==> src/rtl/i2s_adc_rx.sv <==
// rtl/i2s_adc_rx.sv - I2S ADC capture engine with first-word-fall-through output FIFO
// Define I2S_ADC_RX_LJ_EN for left-justified framing (MSB sampled on the lrck edge cycle).
module i2s_adc_rx #(
  parameter int DATA_W  = 16,
  parameter int DEPTH   = 4,
  parameter int CH_MODE = 2
) (
  input  logic                    clk,
  input  logic                    rst,
  input  logic                    enable,
  input  logic                    AUD_ADCLRCK,
  input  logic                    AUD_ADCDAT,
  output logic [DATA_W-1:0]       out_data,
  output logic                    out_chan,
  output logic                    out_valid,
  input  logic                    out_ready,
  output logic [$clog2(DEPTH):0]  fifo_level,
  output logic                    overflow,
  output logic                    frame_err
);
  localparam int AW = $clog2(DEPTH);
  localparam int LW = AW + 1;
  localparam int CW = $clog2(DATA_W);
  localparam logic [CW-1:0] LAST = CW'(DATA_W - 1);
`ifdef I2S_ADC_RX_LJ_EN
  localparam logic [CW-1:0] START = CW'(1);
`else
  localparam logic [CW-1:0] START = CW'(0);
`endif

  typedef enum logic [1:0] {IDLE, SYNC, SHIFT, WAIT} state_t;

  state_t            state;
  logic              lrck_d;
  logic              enable_d;
  logic              cur_chan;
  logic [CW-1:0]     bit_cnt;
  logic [DATA_W-1:0] shreg;
  logic [DATA_W:0]   mem [DEPTH];
  logic [AW-1:0]     wr_ptr;
  logic [AW-1:0]     rd_ptr;

  logic              is_edge;
  logic              edge_chan;
  logic              wanted;
  logic              sync_ok;
  logic              push;
  logic              do_pop;
  logic              accept;
  logic [DATA_W-1:0] push_word;
  logic [AW-1:0]     rd_next;

  always_comb begin
    is_edge   = AUD_ADCLRCK != lrck_d;
    edge_chan = AUD_ADCLRCK;
    case (CH_MODE)
      0:       wanted = !edge_chan;
      1:       wanted = edge_chan;
      default: wanted = 1'b1;
    endcase
    // Stereo capture must begin on a left half-frame so L always precedes R.
    sync_ok   = is_edge && ((CH_MODE == 2) ? !edge_chan : wanted);
    push      = enable && (state == SHIFT) && (bit_cnt == LAST);
    push_word = {shreg[DATA_W-2:0], AUD_ADCDAT};
    do_pop    = out_valid && out_ready;
    accept    = push && ((fifo_level != LW'(DEPTH)) || do_pop);
    rd_next   = rd_ptr + AW'(1);
  end

  assign out_valid = fifo_level != '0;

  always_ff @(posedge clk) begin
    if (rst) begin
      state     <= IDLE;
      lrck_d    <= 1'b0;
      enable_d  <= 1'b0;
      cur_chan  <= 1'b0;
      bit_cnt   <= '0;
      shreg     <= '0;
      frame_err <= 1'b0;
      overflow  <= 1'b0;
    end else begin
      lrck_d    <= AUD_ADCLRCK;
      enable_d  <= enable;
      frame_err <= 1'b0;
      // The word is simply the last DATA_W bits seen; bit_cnt decides when it is complete.
      shreg     <= push_word;
      if (push && !accept)
        overflow <= 1'b1;
      else if (enable && !enable_d)
        overflow <= 1'b0;

      if (!enable) begin
        state <= IDLE;
      end else begin
        case (state)
          IDLE: state <= SYNC;
          SYNC: begin
            if (sync_ok) begin
              state    <= SHIFT;
              cur_chan <= edge_chan;
              bit_cnt  <= START;
            end
          end
          SHIFT, WAIT: begin
            if (is_edge) begin
              if (state == SHIFT && bit_cnt != LAST)
                frame_err <= 1'b1;
              if (wanted) begin
                state    <= SHIFT;
                cur_chan <= edge_chan;
                bit_cnt  <= START;
              end else begin
                state <= WAIT;
              end
            end else if (state == SHIFT) begin
              if (bit_cnt == LAST)
                state <= WAIT;
              else
                bit_cnt <= bit_cnt + CW'(1);
            end
          end
          default: state <= IDLE;
        endcase
      end
    end
  end

  always_ff @(posedge clk) begin
    if (accept)
      mem[wr_ptr] <= {cur_chan, push_word};
  end

  always_ff @(posedge clk) begin
    if (rst) begin
      wr_ptr     <= '0;
      rd_ptr     <= '0;
      fifo_level <= '0;
      out_data   <= '0;
      out_chan   <= 1'b0;
    end else begin
      if (accept)
        wr_ptr <= wr_ptr + AW'(1);
      if (do_pop)
        rd_ptr <= rd_next;
      fifo_level <= fifo_level + LW'(accept) - LW'(do_pop);
      // Head register holds its value when the FIFO drains empty.
      if (do_pop && fifo_level > LW'(1))
        {out_chan, out_data} <= mem[rd_next];
      else if (accept && (fifo_level == '0 || do_pop))
        {out_chan, out_data} <= {cur_chan, push_word};
    end
  end

endmodule
==> config.mk <==
export PLATFORM = asap7
export DESIGN_NAME = i2s_adc_rx
export DESIGN_NICKNAME = d
export VERILOG_FILES = /design/src/rtl/i2s_adc_rx.sv
export SDC_FILE = /design/constraint.sdc
export NUM_CORES = 1
export LEC_CHECK = 0
export BUFFER_PORTS_ARGS = -buffer_cell BUFx2_ASAP7_75t_R
export CAP_MARGIN = 30
export CELL_PAD_IN_SITES_DETAIL_PLACEMENT = 0
export CELL_PAD_IN_SITES_GLOBAL_PLACEMENT = 1
export CORE_UTILIZATION = 45
export CORNER = TC
export CTS_CLUSTER_SIZE = 25
export DETAILED_ROUTE_END_ITERATION = 10
export GPL_TIMING_DRIVEN = 0
export PLACE_DENSITY_LB_ADDON = 0.1
export SLEW_MARGIN = 10
export SYNTH_ARGS = -nofsm -noshare
export SYNTH_HDL_FRONTEND = slang
export SYNTH_SLANG_ARGS = --single-unit
==> constraint.sdc <==
# times in ps, capacitances in fF
create_clock -name clk -period 380 [get_ports clk]
set_input_delay 57 -clock clk [delete_from_list [all_inputs] [get_ports clk]]
set_output_delay 57 -clock clk [all_outputs]
set_load 1 [all_outputs]
# After elaboration in Yosys (flattened, before gate mapping)
# Memories as Yosys holds them, arrays and structs flattened.
# Cells that the tools add are included.
[op_classes]
mux = 22
eq_ne = 12
addsub = 5
n_bitwise = 3
shifts = 0
order_cmp = 1
mul = 0
div_mod_pow = 0
reduce_logical = 27
[ops]
columns = ["op", "n"]
rows = [
  ["two-way mux 16 bit", 2],
  ["two-way mux 4 bit", 4],
  ["inequality test 3 bit, second input constant", 4],
  ["logical AND 1 bit", 10],
  ["two-way mux 1 bit", 9],
  ["two-way mux 2 bit", 4],
  ["one-hot mux 4 bit (2 select lines)", 1],
  ["one-hot mux 2 bit (3 select lines)", 1],
  ["nonzero test 2 bit", 3],
  ["AND reduction 5 bit", 1],
  ["adder 2 x 1 -> 2 bit, second input constant", 2],
  ["adder 4 x 1 -> 4 bit, second input constant", 1],
  ["== test 2 bit, second input constant", 2],
  ["== test 4 bit, second input constant", 1],
  ["inequality test 2 bit, second input constant", 2],
  ["inequality test 4 bit, second input constant", 1],
  ["AND reduction 4 bit", 1],
  ["OR reduction 2 bit", 2],
  ["OR reduction 4 bit", 1],
  ["adder 3 x 1 -> 3 bit", 1],
  ["greater-than comparator 3 x 1 -> 1 bit, second input constant", 1],
  ["logical NOT 1 bit", 3],
  ["logical NOT 3 bit", 1],
  ["inverter 1 bit", 3],
  ["8 further kinds", 9],
]
[totals]
word_cells = 84
latch_bits = 0
rom_bits = 0
out_inout_bits = 23
input_bits = 6
ff_bits = 50
n_memories = 1
mem_bits_rw = 68
[memory_table]
columns = ["name", "words", "word_bits", "rd", "rd_clocked_by_memory_dff", "wr", "line_no", "rtl"]
rows = [
  ["mem", 4, 17, 1, 0, 1, "39", "logic [DATA_W:0] mem [DEPTH];"],
]

# Longest topological paths before layout
# Gate-level depths: netlist (run 1).
[logic_depth]
ltp_word = 7
ltp_mapped = 11
depth_no_buf = 9

# Worst setup path after synthesis (run 1)
# OpenSTA, ideal clock, no wires.
[synth_path]
kind = "reg-to-reg"
startpoint = "reg bit_cnt[0]"
endpoint = "reg fifo_level[2]"
path_stages_with_launch = 12
n_path_buf = 2
setup_ps = 17.2
t_arrival_ps = 389.2
synth_period_minus_slack_ps = 406.4
setup_slack_ps = -26.4
path_cell_list = "DFFHQNx1 > OR4x1 > OR4x1 > BUFx6f > NOR2x1 > OR2x2 > BUFx2 > AOI21x1 > FAx1 > XNOR2x2 > XNOR2x2 > AND2x2"
[synth_between]
elab_chain_len = 5
[synth_lines]
columns = ["element", "line_no", "rtl"]
rows = [
  ["from (decl)", "37", "logic [CW-1:0] bit_cnt;"],
  ["from (signal assigned)", "120", "bit_cnt <= bit_cnt + CW'(1);"],
  ["== test 4 bit", "63", "push = enable && (state == SHIFT) && (bit_cnt == LAST);"],
  ["logical AND 1 bit", "63", ""],
  ["logical AND 1 bit", "66", "accept = push && ((fifo_level != LW'(DEPTH)) || do_pop);"],
  ["adder 3 x 1 -> 3 bit", "146", "fifo_level <= fifo_level + LW'(accept) - LW'(do_pop);"],
  ["subtractor 3 x 1 -> 3 bit", "146", ""],
  ["to (signal assigned)", "146", ""],
  ["to (decl)", "17", "output logic [$clog2(DEPTH):0] fifo_level,"],
]
# No other way between the ends.
# A chain may end at the register's enable or synchronous reset.

# Worst setup path in the final report (run 1)
[layout_path]
startpoint = "reg bit_cnt[2]"
endpoint = "reg fifo_level[2]"
# Same word-level chain as after synthesis.

==> results of run 1 <==
## cell families (layout without fill, tap and decap cells)
logic type / Yosys count / count (layout) / share of synthesized area, %
compound gates: 174 / 174 / 24.6
simple gates: 185 / 185 / 22.1
xor+xnor: 6 / 6 / 1.23
buf+inv: 89 / 149 / 7.70
fa+ha+maj: 1 / 1 / 0.262
flops: 118 / 118 / 44.1
## through the flow
stage | hold slack (ps) | TNS, ps
4_1_cts | 3.14 | 0
3_3_place_gp | 51.8 | -31.5
6_report | 4.40 | 0
5_1_grt | 0.598 | 0
2_1_floorplan | 50.7 | -11.5
3_5_place_dp | 52.4 | -31.8
## state kept, by name (all words and copies together), names as in the netlist
name        count
mem            68
out_data       16
shreg          15
bit_cnt         4
fifo_level      3
rd_ptr          2
state           2
wr_ptr          2
cur_chan        1
enable_d        1
frame_err       1
lrck_d          1
out_chan        1
overflow        1
## placed cells by master (no fill, tap or decap), types with 8 or more instances in the layout
| cell type | synthesis | final |
|---|---|---|
| BUFx10 | 0 | 17 |
| OR3x1 | 22 | 22 |
| DFFHQNx1 | 118 | 118 |
| AOI21x1 | 68 | 68 |
| NOR2x1 | 20 | 19 |
| BUFx2 | 43 | 71 |
| INVx1 | 37 | 37 |
| BUFx4f | 2 | 10 |
| AO21x1 | 57 | 57 |
| AND2x2 | 99 | 99 |
| AO221x1 | 17 | 17 |
| OAI21x1 | 19 | 19 |
| AND2x4 | 8 | 8 |
## area by class of cell
type / count / share of cell area, %
Tap cell: 96 / 3.18
Multi-Input combinational cell: 366 / 42.8
Sequential cell: 118 / 39.1
Timing Repair Buffer: 30 / 2.55
Clock inverter: 1 / 0.0829
Clock buffer: 29 / 5.37
Inverter: 37 / 1.84
Buffer: 52 / 5.07
## routing by layer
metal  up-vias  track usage, %  share of wire (%)
M3         234            17.1                 48
M1        2028               -                  -
M5           0            2.24                1.7
M6           0               0                  0
M7           -               0                  0
M2        2871            20.4                 42
M4          27            2.55                7.5
## power by group through the flow
stage	Combinational [mW]	Clock (mW)	Sequential [mW]
floorplan	0.158	0	0.424
global route	0.219	0.402	0.416
CTS	0.210	0.388	0.415
finish	0.209	0.384	0.415
global placement	0.209	0	0.426
detailed placement	0.210	0	0.426
## worst paths after layout
kind / endpoint / slack [ps] / cells after the start
max: fifo_level[2] / 9 / 11
min: shreg[0] / 4 / 2
max reg2reg: fifo_level[2] / 9 / 11
min reg2reg: mem[1][2] / 52 / 1
## synth_stat cells, drive strengths merged
library cell	instances	area, um2
AO21	57	4.99
XNOR2	6	0.962
OR2	3	0.262
AND4	2	0.204
OA211	2	0.233
OA21	5	0.510
INV	37	1.62
AOI211	2	0.350
AOI22	1	0.146
FA	1	0.204
NOR2	20	1.75
OR3	22	1.92
DFFHQN	118	34.4
AND2	107	9.83
NAND2	6	0.525
OR4	7	0.714
AND3	7	0.612
NAND3	3	0.481
AND5	5	0.583
OAI21	19	2.22
BUF	52	4.39
OR5	3	0.350
AOI21	68	7.93
AO32	3	0.350
AO221	17	2.48
## timing repair
| action | 4_1_cts | 5_1_grt |
|---|---|---|
| pin swaps | 1 | 1 |
| setup buffers | 3 | 1 |
| endpoints found under the setup margin | 1 | 1 |
==> flow_summary.ini, run 1 <==
[outcome]
outcome = complete, no violations

[sta]
period_share_pct = 97.7
rsz0062_at_grt = no
slew_viol_final = 0
relSlewSlack_pct = 72.3
fmax_ghz = 2.69
worst_pin_slew_ps = 88.8
min_period_ps = 371
hold_viol = 0
final.setup_skew_ps = 5.54
final-setup-viol-count = 0
setup_ws_ps = 8.76

[clock_tree]
clockBufferDepth = 2
clock_latency_ps = 83
cts_made_buffers = 17
clkTransAtPathRegs_ps = 13
cts-root-buf = BUFx4
cts_sinks = 118
ctsHoldBuffers = 0
cts_tree = done
cts_resized = 0
cts_max_level = 4

[pwr]
p_leak_nw = 93.2
powerDensity_nw_per_um2 = 11500
p_total_mw = 1.01
p_int_mw = 0.725
p_clk_share_pct = 38.1
p_seq_share_pct = 41.2
switching_power_mw = 0.283
sw_frac_of_total_pct = 28.1
ir_drop_mv = 3.18
p_comb_share_pct = 20.7

[final_layout]
final_nets = 629
multi_input_area_um2 = 37.7
seqCellArea_um2 = 34.4
utilization_pct = 51.7
antenna_cells = 0
final_area_um2 = 88.0
syn_to_final_growth_pct = 12.8
n_fill_cell = 878
drive_above_1_share_pct = 37.3
fin_cells = 729

[placement]
postPlaceCellArea_um2 = 82.8
dp.cells = 695
numPortBuffers = 26
dp_hpwl_um = 1090
gp_congestion = 0.559
preCtsSetupSlack_ps = -31.8

[setup_path]
cp_data_arrival_time_ps = 444
crit_start = bit_cnt[2]
crit_path_max_fanout = 9
critPathCaptureType = flop
start_kind = flop
crit_family = simple AND/OR/NAND/NOR gates
regToRegStartpoint = bit_cnt[2]
cp_num_buf_inv = 2
critical_path.max_stage_delay_ps = 57
crit_path_top_delay_cell = DFFHQNx1
critPathKind = flop to flop
critPathRequiredTime_ps = 452
worstPathCellList = OR4x1, OR4x1, BUFx6f, NOR2x2, OR2x2, BUFx6f, AOI21x1, FAx1, XNOR2x2, XNOR2x2, AND2x2

[drt]
wirelength_um = 1570
vias = 5160
m2_length_um = 667
ant_nets = 0
wl_per_cell_um = 2.16
drcViolationCount = 0
vias_per_cell = 7.08
wl_m4_um = 118
wl_m3_um = 760
drt_iter0_drc = 111
drt_first_pass_iters = 3

[min_path]
min_from = AUD_ADCDAT
hold_path.class = input port to flop

[synthesis]
syn_inst = 573
avgSynthCellArea_um2 = 0.136
ys_types = 30
synth_area_um2 = 78.0
yosys_warnings = 1
ys_seq_elements = 118
synthesis.nets = 580
yosysSeqAreaShare_pct = 44.1

[grt]
gr-total-overflow = 0
grt_first_pass_wirelength_um = 2450
grt_start_max_net_pins = 17
grtUsageTotal_pct = 8.67
grt_pass1_vias = 4807

[floorplanning]
die_h_um = 15.2
coreArea_um2 = 170
io_pins = 29
die_w_um = 15.2
num_rows = 48
die_area_um2 = 230
start_util_pct = 45.9

[run]
drv_cap = 0
(Power assumes the default switching activity.)
==> run 2, diff against run 1 <==
Settings changed: MAX_ROUTING_LAYER set to M5.
==> run 2 against run 1 <==
Compared with the run above:
- critical path type unchanged
- clock power about the same
- via count down 0.85%
- worst setup slack better by 1.1 ps
- largest power group unchanged
==> flow_summary.ini, run 2 (same netlist as run 1, synthesis figures left out) <==
[final_layout]
antenna_cells = 0
most-common-layout-cells = DFFHQNx1 (118), AND2x2 (99), BUFx2 (71), AOI21x1 (68), AO21x1 (57)
largest_reg_flops = 68
final_common_cell = DFFHQNx1
syn_to_final_growth_pct = 12.8
final_nets = 629
drive_above_1_share_pct = 37.3
top_regs = mem (68), out_data (16), shreg (15)
top_register = mem
n_fill_cell = 878
fin_cells = 729

[setup_path]
worstPathCellList = OR4x1, OR4x1, BUFx6f, NOR2x2, OR2x2, BUFx6f, AOI21x1, FAx1, XNOR2x2, XNOR2x2, AND2x2
cp_data_arrival_time_ps = 443
crit_family = simple AND/OR/NAND/NOR gates
critPathRequiredTime_ps = 452
critical_path.max_stage_delay_ps = 57
start_kind = flop
crit_path_max_fanout = 9
critPathCaptureType = flop
critPathKind = flop to flop
crit_path_top_delay_cell = DFFHQNx1
cp_num_buf_inv = 2

[sta]
min_period_ps = 370
period_share_pct = 97.4
worst_pin_slew_ps = 88.0
slew_viol_final = 0
setup_tns_ps = 0
rsz0062_at_grt = no
final-setup-viol-count = 0
final.setup_skew_ps = 5.42
relSlewSlack_pct = 72.5
holdWs_ps = 4.82
hold_viol = 0
fmax_ghz = 2.70

[drt]
vias_per_cell = 7.02
wl_per_cell_um = 2.15
drt_iter0_drc = 82
vias = 5116
drcViolationCount = 0
wirelength_um = 1570
drt_first_pass_iters = 3
ant_nets = 0

[floorplanning]
start_util_pct = 45.9
coreArea_um2 = 170
die_w_um = 15.2
io_pins = 29
die_area_um2 = 230
die_h_um = 15.2
num_rows = 48

[pwr]
ir_drop_mv = 3.18
powerDensity_nw_per_um2 = 11500
p_leak_nw = 93.2
p_total_mw = 1.01

[grt]
use_m3_pct = 17.1
grtUsageTotal_pct = 11.3
grt_start_max_net_pins = 17
top_usage_layer = M2
gr-total-overflow = 0
gr-usage-m2_pct = 20.5
grt_first_pass_wirelength_um = 2450
grt_pass1_vias = 4821
use_m4_pct = 2.28

[outcome]
outcome = complete, no violations

[clock_tree]
cts-root-buf = BUFx4
cts_sinks = 118
cts_made_buffers = 17
clock_latency_ps = 83
cts_tree = done
cts_max_level = 4
clockBufferDepth = 2
clkTransAtPathRegs_ps = 13

[run]
drv_cap = 0

[placement]
dp_hpwl_um = 1090
numPortBuffers = 26
gp_congestion = 0.570
dp.cells = 695

[min_path]
hold_path.class = input port to flop
[run 2: cell counts in the layout (fill, tap and decap cells not counted)]
No cell type changed its count.
[run 2: power breakdown]
part           total [mW]  switching [mW]  internal (mW)  leakage (nW)
combinational       0.209           0.127         0.0811          61.0
clock               0.384           0.143          0.241          6.71
sequential          0.415          0.0129          0.402          25.4
total                1.01           0.283          0.725          93.2
[run 2: metal layers]
metal  part of all wire (%)  routed length, um  vias to the layer above
M1                        -                  -                     2028
M2                       43                676                     2831
M3                       48                755                      227
M4                      7.1                111                       30
M5                      1.7                 27                        0
M6                        0                  0                        0
M7                        0                  0                        -
[run 2: through the flow]
| stage | area (um2) | utilization, % | worst slack (ps) |
|---|---|---|---|
| 6_report | 88.0 | 51.7 | 9.82 |
| 5_1_grt | 88.0 | 51.7 | 1.99 |
| 4_1_cts | 87.9 | 51.7 | 2.82 |
| 3_5_place_dp | 82.8 | 48.7 | -31.9 |
| 3_3_place_gp | 82.8 | 48.7 | -31.6 |
| 2_1_floorplan | 78.1 | - | -11.5 |
[run 2: worst register-to-register path, stage by stage, from the launching register on]
cell      delay (ps)
DFFHQNx1          57
OR4x1             46
OR4x1             41
BUFx6f            24
NOR2x2            21
OR2x2             27
BUFx6f            17
AOI21x1           12
FAx1              27
XNOR2x2           43
XNOR2x2           28
AND2x2            19
[run 2: area by class of cell]
cell class | count | area (um2) | area share, %
clock buffers | 29 | 4.72 | 5.37
multi-input cells | 366 | 37.7 | 42.8
repair buffers | 30 | 2.25 | 2.55
inverters | 37 | 1.62 | 1.84
clock inverters | 1 | 0.0729 | 0.0829
plain buffers | 52 | 4.46 | 5.07
well taps | 96 | 2.80 | 3.18
flip-flops and latches | 118 | 34.4 | 39.1
[run 2: repair_timing]
action	in CTS	in global routing
pin swaps	1	1
endpoints found under the setup margin	1	1
hold buffers	0	0
resized for setup	0	0
setup buffers	3	1
[run 2: final timing paths]
check	from	to	slack, ps	cells after the start
worst max-delay path	bit_cnt[2]	fifo_level[2]	10	11
worst min-delay path	AUD_ADCDAT	shreg[0]	5	2
worst max register to register	bit_cnt[2]	fifo_level[2]	10	11
worst min register to register	mem[1][14]	mem[1][14]	52	1
==> run 3, diff against run 2 <==
Settings changed: CORE_MARGIN set to 1.5.
==> run 3 against run 2 <==
Compared with the run above:
- combinational power barely moved
- register-to-register slack improved by 5 ps
- critical endpoint unchanged
- sequential cell count is the same
==> flow_summary.ini, run 3 (same netlist as run 1, synthesis figures left out) <==
[floorplanning]
die_w_um = 16.2
start_util_pct = 45.9
die_area_um2 = 261
num_rows = 48
io_pins = 29
coreArea_um2 = 170
die_h_um = 16.2

[sta]
setup_tns_ps = 0
final.setup_skew_ps = 4.90
fmax_ghz = 2.74
hold_viol = 0
min_period_ps = 365
final-setup-viol-count = 0
slew_viol_final = 0
worst_pin_slew_ps = 86.3
period_share_pct = 96.1
relSlewSlack_pct = 73.0
rsz0062_at_grt = no

[clock_tree]
clock_latency_ps = 83
cts_made_buffers = 17
cts_resized = 0
clockBufferDepth = 2
clkTransAtPathRegs_ps = 14
cts-root-buf = BUFx4
cts_tree = done
cts_max_level = 4
cts_sinks = 118

[pwr]
p_leak_nw = 94.3
p_comb_share_pct = 20.1
p_int_mw = 0.750
ir_drop_mv = 3.49
sw_frac_of_total_pct = 28.1
switching_power_mw = 0.293
p_clk_share_pct = 40.2
powerDensity_nw_per_um2 = 11800
p_seq_share_pct = 39.8

[placement]
postPlaceCellArea_um2 = 82.8
numPortBuffers = 26
gp_congestion = 0.575
dp_hpwl_um = 1100
dp.cells = 695

[drt]
drt_first_pass_iters = 4
wl_per_cell_um = 2.17
drt_iter0_drc = 105
vias_per_cell = 6.98
wirelength_um = 1590
ant_nets = 0
vias = 5107
drcViolationCount = 0

[setup_path]
r2r_slack_ps = 15
critPathRequiredTime_ps = 452
critical_path.max_stage_delay_ps = 57
cp_data_arrival_time_ps = 437
critPathKind = flop to flop
rr_worst_depth = 11
crit_path_top_delay_cell = DFFHQNx1
worstReg2RegEnd = fifo_level[2]
regToRegStartpoint = bit_cnt[2]
worstPathCellList = OR4x1, OR4x1, BUFx6f, NOR2x2, OR2x2, BUFx6f, AOI21x1, FAx1, XNOR2x2, XNOR2x2, AND2x2
critPathCaptureType = flop
start_kind = flop
crit_path_max_fanout = 9

[min_path]
min_to = enable_d
hold_path.class = input port to flop
min_from = enable
hold_depth = 2

[final_layout]
drive_above_1_share_pct = 37.6
final_area_um2 = 88.6
syn_to_final_growth_pct = 13.6
utilization_pct = 52.1
largest_reg_flops = 68
top_regs = mem (68), out_data (16), shreg (15)
antenna_cells = 0
final_common_cell = DFFHQNx1
fin_cells = 732
n_fill_cell = 886
final_nets = 631
most-common-layout-cells = DFFHQNx1 (118), AND2x2 (99), BUFx2 (71), AOI21x1 (68), AO21x1 (57)
top_register = mem

[grt]
grt_start_max_net_pins = 17
grt_pass1_vias = 4892
grt_first_pass_wirelength_um = 2510
gr-total-overflow = 0
grtUsageTotal_pct = 9.92

[outcome]
outcome = complete, no violations

[run]
drv_cap = 0
## run 3: changes by cell type in the layout (fill, tap and decap cells not counted), sizes merged
cell	before	now
INV	38	42
BUF	111	110
## run 3: layout make-up
class | count | area (um2) | share of cell area [%]
buffer | 52 | 4.46 | 5.03
clock buffer | 26 | 4.91 | 5.54
clock inverter | 5 | 0.365 | 0.411
inverter | 37 | 1.62 | 1.83
multi-input combinational | 366 | 37.7 | 42.5
sequential | 118 | 34.4 | 38.8
tap | 96 | 2.80 | 3.16
timing repair buffer | 32 | 2.41 | 2.71
## run 3: per-layer routing
metal  track usage [%]  vias to the layer above  wire, um
M5                1.83                        0        27
M3                14.8                      232       750
M2                18.4                     2811       703
M7                   -                        -         0
M6                   -                        0         0
M4                2.17                       31       107
M1                   -                     2033         -
## run 3: worst max-delay path by stage
stage | to | startpoint | slack [ps]
2_1_floorplan | fifo_level[2] | bit_cnt[0] | -12
3_3_place_gp | fifo_level[2] | bit_cnt[0] | -32
3_5_place_dp | fifo_level[2] | bit_cnt[0] | -34
4_1_cts | fifo_level[2] | bit_cnt[2] | 3
5_1_grt | fifo_level[2] | bit_cnt[2] | 5
6_report | fifo_level[2] | bit_cnt[2] | 15
## run 3: through the flow
stage               power [mW]  hold slack (ps)  setup slack (ps)
floorplan                0.583             50.7             -11.5
global placement         0.635             51.8             -31.6
detailed placement       0.636             52.4             -33.5
CTS                       1.05             2.91              2.82
global route              1.07            0.874              4.92
finish                    1.04             5.73              14.9
## run 3: what timing repair did
action	CTS	global route
endpoints found under the setup margin	1	1
endpoints found under the hold margin	0	1
hold buffers	0	1
pin swaps	1	2
setup buffers	3	2
## run 3: worst max-delay path: cells and delay by family (launching register included)
| family | cells | cell delay [ps] |
|---|---|---|
| adder cells (fa/ha/maj) | 1 | 27 |
| AO/OA/AOI/OAI | 1 | 11 |
| XOR/XNOR | 2 | 71 |
| flip-flops | 1 | 57 |
| AND/OR/NAND/NOR | 5 | 145 |
| buffers and inverters | 2 | 42 |
## run 3: power groups by stage
stage / Sequential (mW) / Clock [mW] / Combinational [mW]
after CTS: 0.415 / 0.422 / 0.211
after global routing: 0.416 / 0.436 / 0.222
after floorplan: 0.424 / 0 / 0.158
final: 0.415 / 0.419 / 0.209
after detailed placement: 0.426 / 0 / 0.210
after global placement: 0.426 / 0 / 0.210
